### config.mk
export PLATFORM = asap7
export DESIGN_NAME = cl_word_bridge
export DESIGN_NICKNAME = d
export VERILOG_FILES = /design/src/rtl/cl_bridge_pkg.sv /design/src/rtl/cl_word_packer.sv /design/src/rtl/cl_word_bridge.sv
export SDC_FILE = /design/constraint.sdc
export NUM_CORES = 2
export LEC_CHECK = 0
export ABC_AREA = 1
export BUFFER_PORTS_ARGS = -buffer_cell BUFx2_ASAP7_75t_R
export CAP_MARGIN = 40
export CORE_UTILIZATION = 57
export CORNER = TC
export DETAILED_ROUTE_END_ITERATION = 8
export GPL_ROUTABILITY_DRIVEN = 0
export HOLD_SLACK_MARGIN = 3.0
export PLACE_DENSITY = 0.79
export SLEW_MARGIN = 0
export SYNTH_ARGS = -nofsm -noshare
export SYNTH_HDL_FRONTEND = slang
export SYNTH_HIERARCHICAL = 1
export SYNTH_MINIMUM_KEEP_SIZE = 0
export SYNTH_SLANG_ARGS = --single-unit
### constraint.sdc
# times in ps, capacitances in fF
create_clock -name clk -period 320 [get_ports clk]
set_clock_uncertainty 5 [all_clocks]
set_input_delay 64 -clock clk [delete_from_list [all_inputs] [get_ports clk]]
set_output_delay 64 -clock clk [all_outputs]
set_load 0.5 [all_outputs]
### src/rtl/cl_bridge_pkg.sv
`default_nettype none
// ============================================================================
// Module      : cl_bridge_pkg
// Description : Shared defaults and state encodings for the cache-line /
//               CPU-word bridge. Holds the default word and line widths,
//               the derived words-per-line count, and the read-side and
//               write-side FSM state types.
// Revision    : 1.0 - initial release
// ============================================================================
package cl_bridge_pkg;

    localparam int c_word_width = 32;
    localparam int c_line_width = 512;
    localparam int c_n          = c_line_width / c_word_width;

    typedef enum logic [0:0] {
        R_EMPTY = 1'b0,
        R_SERVE = 1'b1
    } rd_state_t;

    typedef enum logic [0:0] {
        W_FILL = 1'b0,
        W_PUSH = 1'b1
    } wr_state_t;

endpackage : cl_bridge_pkg
`default_nettype wire

### src/rtl/cl_word_packer.sv
`default_nettype none
// ============================================================================
// Module      : cl_word_packer
// Description : Packs CPU words into one cache line and pushes the line into
//               the DMA write FIFO when full or on flush.
// Ports       : clk, rst          - clock, synchronous active-high reset
//               wr_en, wr_word    - CPU word write
//               flush             - push a partially filled line
//               wr_ready          - a write this cycle is accepted
//               wr_idle           - nothing buffered, no push pending
//               dma_full          - DMA write FIFO full
//               dma_wr_en         - one-cycle push strobe
//               dma_wr_data       - line being pushed (word 0 in the LSBs)
// Revision    : 1.0 - initial release
// ============================================================================
module cl_word_packer
    import cl_bridge_pkg::*;
#(
    parameter int WORD_WIDTH = c_word_width,
    parameter int N          = c_n
) (
    input  logic                    clk,
    input  logic                    rst,
    input  logic                    wr_en,
    input  logic [WORD_WIDTH-1:0]   wr_word,
    input  logic                    flush,
    input  logic                    dma_full,
    output logic                    wr_ready,
    output logic                    wr_idle,
    output logic                    dma_wr_en,
    output logic [N*WORD_WIDTH-1:0] dma_wr_data
);

    localparam int                 c_idx_w = $clog2(N);
    localparam logic [c_idx_w-1:0] c_last  = c_idx_w'(N - 1);

    wr_state_t                        r_state;
    wr_state_t                        w_state_nxt;
    logic [c_idx_w-1:0]               r_wr_idx;
    logic [N-1:0][WORD_WIDTH-1:0]     r_line;
    logic                             w_store;
    logic                             w_push;

    always_ff @(posedge clk) begin
        if (rst) begin
            r_state <= W_FILL;
        end else begin
            r_state <= w_state_nxt;
        end
    end

    // A write and a flush in the same cycle both land in one line: the word
    // is stored on this edge and the push follows from W_PUSH.
    always_comb begin
        w_state_nxt = r_state;
        w_store     = 1'b0;
        w_push      = 1'b0;
        case (r_state)
            W_FILL: begin
                if (wr_en) begin
                    w_store = 1'b1;
                    if (r_wr_idx == c_last || flush) begin
                        w_state_nxt = W_PUSH;
                    end
                end else if (flush && r_wr_idx != '0) begin
                    w_state_nxt = W_PUSH;
                end
            end
            W_PUSH: begin
                if (!dma_full) begin
                    w_push      = 1'b1;
                    w_state_nxt = W_FILL;
                end
            end
            default: w_state_nxt = W_FILL;
        endcase
    end

    // The index parks at the last slot rather than wrapping; the push that
    // follows clears it together with the line.
    always_ff @(posedge clk) begin
        if (rst) begin
            r_wr_idx <= '0;
            r_line   <= '0;
        end else if (w_push) begin
            r_wr_idx <= '0;
            r_line   <= '0;
        end else if (w_store) begin
            r_line[r_wr_idx] <= wr_word;
            if (r_wr_idx != c_last) begin
                r_wr_idx <= r_wr_idx + c_idx_w'(1);
            end
        end
    end

    assign wr_ready    = (r_state == W_FILL);
    assign wr_idle     = (r_state == W_FILL) && (r_wr_idx == '0);
    // Gated with rst so no strobe escapes while reset is being applied.
    assign dma_wr_en   = w_push & ~rst;
    assign dma_wr_data = r_line;

endmodule : cl_word_packer
`default_nettype wire

### src/rtl/cl_word_bridge.sv
`default_nettype none
// ============================================================================
// Module      : cl_word_bridge
// Description : Bridges DMA cache lines and CPU words. The read path unpacks
//               lines from a first-word-fall-through DMA read FIFO into
//               words on request; the write path packs words into lines.
// Ports       : clk, rst                     - clock, sync active-high reset
//               dma_empty, dma_rd_data,
//               dma_rd_en                    - DMA read FIFO interface
//               dma_full, dma_wr_en,
//               dma_wr_data                  - DMA write FIFO interface
//               rd_req, rd_word, rd_valid,
//               rd_avail                     - CPU read side
//               wr_en, wr_word, wr_ready,
//               flush, wr_idle               - CPU write side
// Revision    : 1.0 - initial release
// ============================================================================
module cl_word_bridge
    import cl_bridge_pkg::*;
#(
    parameter int WORD_WIDTH = c_word_width,
    parameter int LINE_WIDTH = c_line_width
) (
    input  logic                  clk,
    input  logic                  rst,
    input  logic                  dma_empty,
    input  logic [LINE_WIDTH-1:0] dma_rd_data,
    output logic                  dma_rd_en,
    input  logic                  dma_full,
    output logic                  dma_wr_en,
    output logic [LINE_WIDTH-1:0] dma_wr_data,
    input  logic                  rd_req,
    output logic [WORD_WIDTH-1:0] rd_word,
    output logic                  rd_valid,
    output logic                  rd_avail,
    input  logic                  wr_en,
    input  logic [WORD_WIDTH-1:0] wr_word,
    output logic                  wr_ready,
    input  logic                  flush,
    output logic                  wr_idle
);

    localparam int                 c_n_words = LINE_WIDTH / WORD_WIDTH;
    localparam int                 c_idx_w   = $clog2(c_n_words);
    localparam logic [c_idx_w-1:0] c_last    = c_idx_w'(c_n_words - 1);

    // ------------------------------------------------------------------
    // Read path: one line buffered, served one word per request.
    // ------------------------------------------------------------------
    rd_state_t                            r_rd_state;
    rd_state_t                            w_rd_state_nxt;
    logic [c_idx_w-1:0]                   r_rd_idx;
    logic [c_n_words-1:0][WORD_WIDTH-1:0] r_rd_line;
    logic [WORD_WIDTH-1:0]                r_rd_word;
    logic                                 r_rd_valid;
    logic                                 w_rd_pop;
    logic                                 w_rd_take;

    always_ff @(posedge clk) begin
        if (rst) begin
            r_rd_state <= R_EMPTY;
        end else begin
            r_rd_state <= w_rd_state_nxt;
        end
    end

    always_comb begin
        w_rd_state_nxt = r_rd_state;
        w_rd_pop       = 1'b0;
        w_rd_take      = 1'b0;
        case (r_rd_state)
            R_EMPTY: begin
                if (!dma_empty) begin
                    w_rd_pop       = 1'b1;
                    w_rd_state_nxt = R_SERVE;
                end
            end
            R_SERVE: begin
                if (rd_req) begin
                    w_rd_take = 1'b1;
                    if (r_rd_idx == c_last) begin
                        w_rd_state_nxt = R_EMPTY;
                    end
                end
            end
            default: w_rd_state_nxt = R_EMPTY;
        endcase
    end

    // The FIFO is fall-through, so the line is captured in the pop cycle.
    always_ff @(posedge clk) begin
        if (rst) begin
            r_rd_idx   <= '0;
            r_rd_line  <= '0;
            r_rd_word  <= '0;
            r_rd_valid <= 1'b0;
        end else begin
            r_rd_valid <= w_rd_take;
            if (w_rd_pop) begin
                r_rd_line <= dma_rd_data;
                r_rd_idx  <= '0;
            end else if (w_rd_take) begin
                r_rd_word <= r_rd_line[r_rd_idx];
                r_rd_idx  <= (r_rd_idx == c_last) ? '0 : r_rd_idx + c_idx_w'(1);
            end
        end
    end

    assign dma_rd_en = w_rd_pop & ~rst;
    assign rd_word   = r_rd_word;
    assign rd_valid  = r_rd_valid;
    assign rd_avail  = (r_rd_state == R_SERVE);

    // ------------------------------------------------------------------
    // Write path.
    // ------------------------------------------------------------------
    cl_word_packer #(
        .WORD_WIDTH (WORD_WIDTH),
        .N          (c_n_words)
    ) u_packer (
        .clk         (clk),
        .rst         (rst),
        .wr_en       (wr_en),
        .wr_word     (wr_word),
        .flush       (flush),
        .dma_full    (dma_full),
        .wr_ready    (wr_ready),
        .wr_idle     (wr_idle),
        .dma_wr_en   (dma_wr_en),
        .dma_wr_data (dma_wr_data)
    );

endmodule : cl_word_bridge
`default_nettype wire

==> impl_metrics.json <==
{
  "total_leakage_power_nw": 925,
  "arrival_ps": 448,
  "power_switching_mw": 2.43,
  "worst_pin_slew_ps": 270,
  "syn_avg_cell_area_um2": 0.135,
  "clk_pin_slew_ps": 24,
  "rrSetupSlack_ps": -35,
  "switching_share": 0.274,
  "path_buf_inv": 1,
  "antennaDiodeCount": 0,
  "r2r_cells": 6,
  "synthesis.nets": 6229,
  "period_needed_ps": 355,
  "path_depth": 6,
  "cts.sinks": 1067,
  "initial_utilization": 0.573,
  "numCtsBuffers": 57,
  "die_area_um2": 1490,
  "clk_latency_ps": 117,
  "ys_types": 31,
  "crit_chain": "BUFx12f -> NAND2x1 -> AO21x1 -> AOI21x1 -> OAI21x1 -> AOI21x1",
  "clock_path_buffers": 3,
  "crit_path_end_kind": "flip-flop",
  "seq_area_frac_synth": 0.407,
  "seq_power_share": 0.477,
  "io_pins": 1101,
  "antenna_left": 0,
  "fmax_mhz": 2820,
  "slew_violations": 0,
  "final_common_cell": "BUFx2",
  "grt_pass1_vias": 60800,
  "nNetsFinal": 8637,
  "core_um2": 1330,
  "path_class": "flip-flop to flip-flop",
  "hold_ws_ps": 7.51,
  "dr.pass1.iters": 7,
  "cts_tree": "built",
  "nFillCells": 5149,
  "drc": 0,
  "worstPathMaxFanout": 55,
  "die_h_um": 38.6,
  "port_buffers": 1100,
  "drtIter0Drc": 1654,
  "wl_um": 28800,
  "violations": "setup timing",
  "wl_per_cell_um": 3.40,
  "dr_total_vias": 69500,
  "timing.final.ws_setup_ps": -34.7,
  "grt_pass1_wl_um": 38300,
  "num_rows": 135,
  "synth-seq-cells": 1067,
  "pwr-share-comb": 0.168,
  "power_density_nw_per_um2": 9020,
  "critPathCapture": "rd_word[11]",
  "synthesis.area_um2": 764,
  "crit_top_cell": "AOI21x1",
  "hold_viol": 0,
  "grt_usage": 0.212,
  "vdd_drop_max_uv": 6820,
  "max_cap_violations": 0,
  "min-delay-path-class": "input pin to flip-flop",
  "status": "finished, violations left",
  "slowest_delay_ps": 95,
  "grt_max_degree": 157,
  "power.internal_mw": 6.44,
  "crit_family": "compound AO/OA/AOI/OAI gates",
  "reg2reg_from": "r_rd_idx[0]",
  "syn_inst": 5678,
  "r2r_end": "rd_word[11]",
  "syn_to_final_growth_pct": 28.7,
  "finalCritPeriodShare": 1.11,
  "die_w_um": 38.6,
  "worstPathRequired_ps": 413,
  "layout_common_cells": "2,646 x BUFx2, 1,064 x INVx1, 1,061 x DFFHQNx1, 715 x AOI21x1, 530 x NAND3x1",
  "cts-root-buf": "BUFx8",
  "htree_levels": 2,
  "cpMaxStageDelayCell": "DFFHQNx3",
  "rsz0062_at_grt": "true",
  "clkPwrFrac": 0.354,
  "ys_warn_count": 33,
  "fin_setup_tns_ps": -1896,
  "gr-total-overflow": 0,
  "dpl.hpwl_um": 17800,
  "drive_gt1_frac": 0.386,
  "via_per_inst": 8.20,
  "setup_violations": 155,
  "crit_start": "r_rd_idx[0]",
  "critPathLaunchType": "flip-flop",
  "slew_headroom": 0.158
}
-- worst min path at each step --
stage,from,endpoint,slack (ps),cells past startpoint
floorplan,u_packer/dma_wr_data[33],u_packer/dma_wr_data[33],57,3
global placement,u_packer/dma_wr_data[244],u_packer/dma_wr_data[244],58,3
detailed placement,u_packer/dma_wr_data[365],u_packer/dma_wr_data[365],58,3
CTS,dma_rd_data[360],r_rd_line[360],-36,2
global route,dma_rd_data[52],r_rd_line[52],3,5
finish,wr_word[10],u_packer/dma_wr_data[426],8,3
-- tightest hold or removal path, cell delays in order --
cell	delay, ps
BUFx2	30
NAND3x1	28
AOI21x1	10
-- synthesized netlist by cell type (all sizes together) --
cell    number  area [um^2]
NOR3         1        0.160
AO21       325         28.4
OR3          2        0.175
AO22       512         67.5
NAND2      284         25.0
INV       1079         47.4
DFFHQN    1067          311
AOI21      715         83.4
AOI22       64         9.33
NAND3      531         85.2
NOR2        58         5.37
OAI21      421         49.1
OA211        2        0.233
OA21         1        0.102
AND3         4        0.350
BUF        560         46.2
AND2        49         4.34
AOI211       3        0.525
-- power by group through the flow --
stage                     sequential, mW  combinational [mW]  clock, mW
final                               4.23                1.49       3.14
after detailed placement            4.37                1.04          0
after floorplan                     4.36               0.744          0
after global placement              4.37                1.03          0
after global routing                4.23                1.51       3.20
after CTS                           4.23                1.36       3.08
-- routing by layer --
layer / global-route usage / vias up / wire length, um
M7: 0.000558 / - / 42
M6: 0.00137 / 10 / 77
M5: 0.0917 / 70 / 2220
M4: 0.101 / 1829 / 5100
M3: 0.420 / 8373 / 13500
M2: 0.428 / 35800 / 7840
M1: - / 23400 / -
-- state kept, by name, summed over array words and instances, names as in the netlist --
signal and count:
u_packer/r_state 1, u_packer/r_wr_idx 4, rd_word 32, rd_valid 1, rd_avail 1, u_packer/dma_wr_data 512
r_rd_idx 4, r_rd_line 512
-- final cells by class --
cell class / instances / area, um^2 / area share
repair buffers: 2909 / 228 / 0.232
well taps: 338 / 9.86 / 0.0100
clock inverters: 17 / 1.56 / 0.00159
flip-flops and latches: 1067 / 311 / 0.317
inverters: 1079 / 47.7 / 0.0485
multi-input cells: 2972 / 360 / 0.366
clock buffers: 90 / 24.5 / 0.0249
-- per-stage QoR --
| stage | util | worst slack (ps) | instance area, um^2 | cells | power, mW |
|---|---|---|---|---|---|
| after floorplan | - | 63.7 | 764 | 5678 | 5.10 |
| after CTS | 0.727 | -15.4 | 969 | 8304 | 8.67 |
| after global routing | 0.738 | -21.3 | 983 | 8472 | 8.94 |
| final | 0.738 | -34.7 | 983 | 8472 | 8.87 |
| after global placement | 0.631 | 17.5 | 840 | 6800 | 5.40 |
| after detailed placement | 0.631 | 15.1 | 840 | 6800 | 5.41 |
-- logic make-up (layout without fill, tap and decap cells) --
family / Yosys count / in the layout / share of synthesized area
AOI/OAI and AO/OA: 2043 / 2043 / 0.312
buffers and inverters: 1639 / 4095 / 0.123
and+or+nand+nor: 929 / 929 / 0.158
DFF: 1067 / 1067 / 0.407
-- timing repair --
item | 4_1_cts | 5_1_grt
pin swaps | 4 | 33
setup buffers | 11 | 9
cloned | 0 | 3
setup endpoints to repair | 3 | 176
gates resized for setup | 11 | 42
hold endpoints to repair | 532 | 63
hold buffers | 1386 | 156
Power figures use the tool's default switching activity.
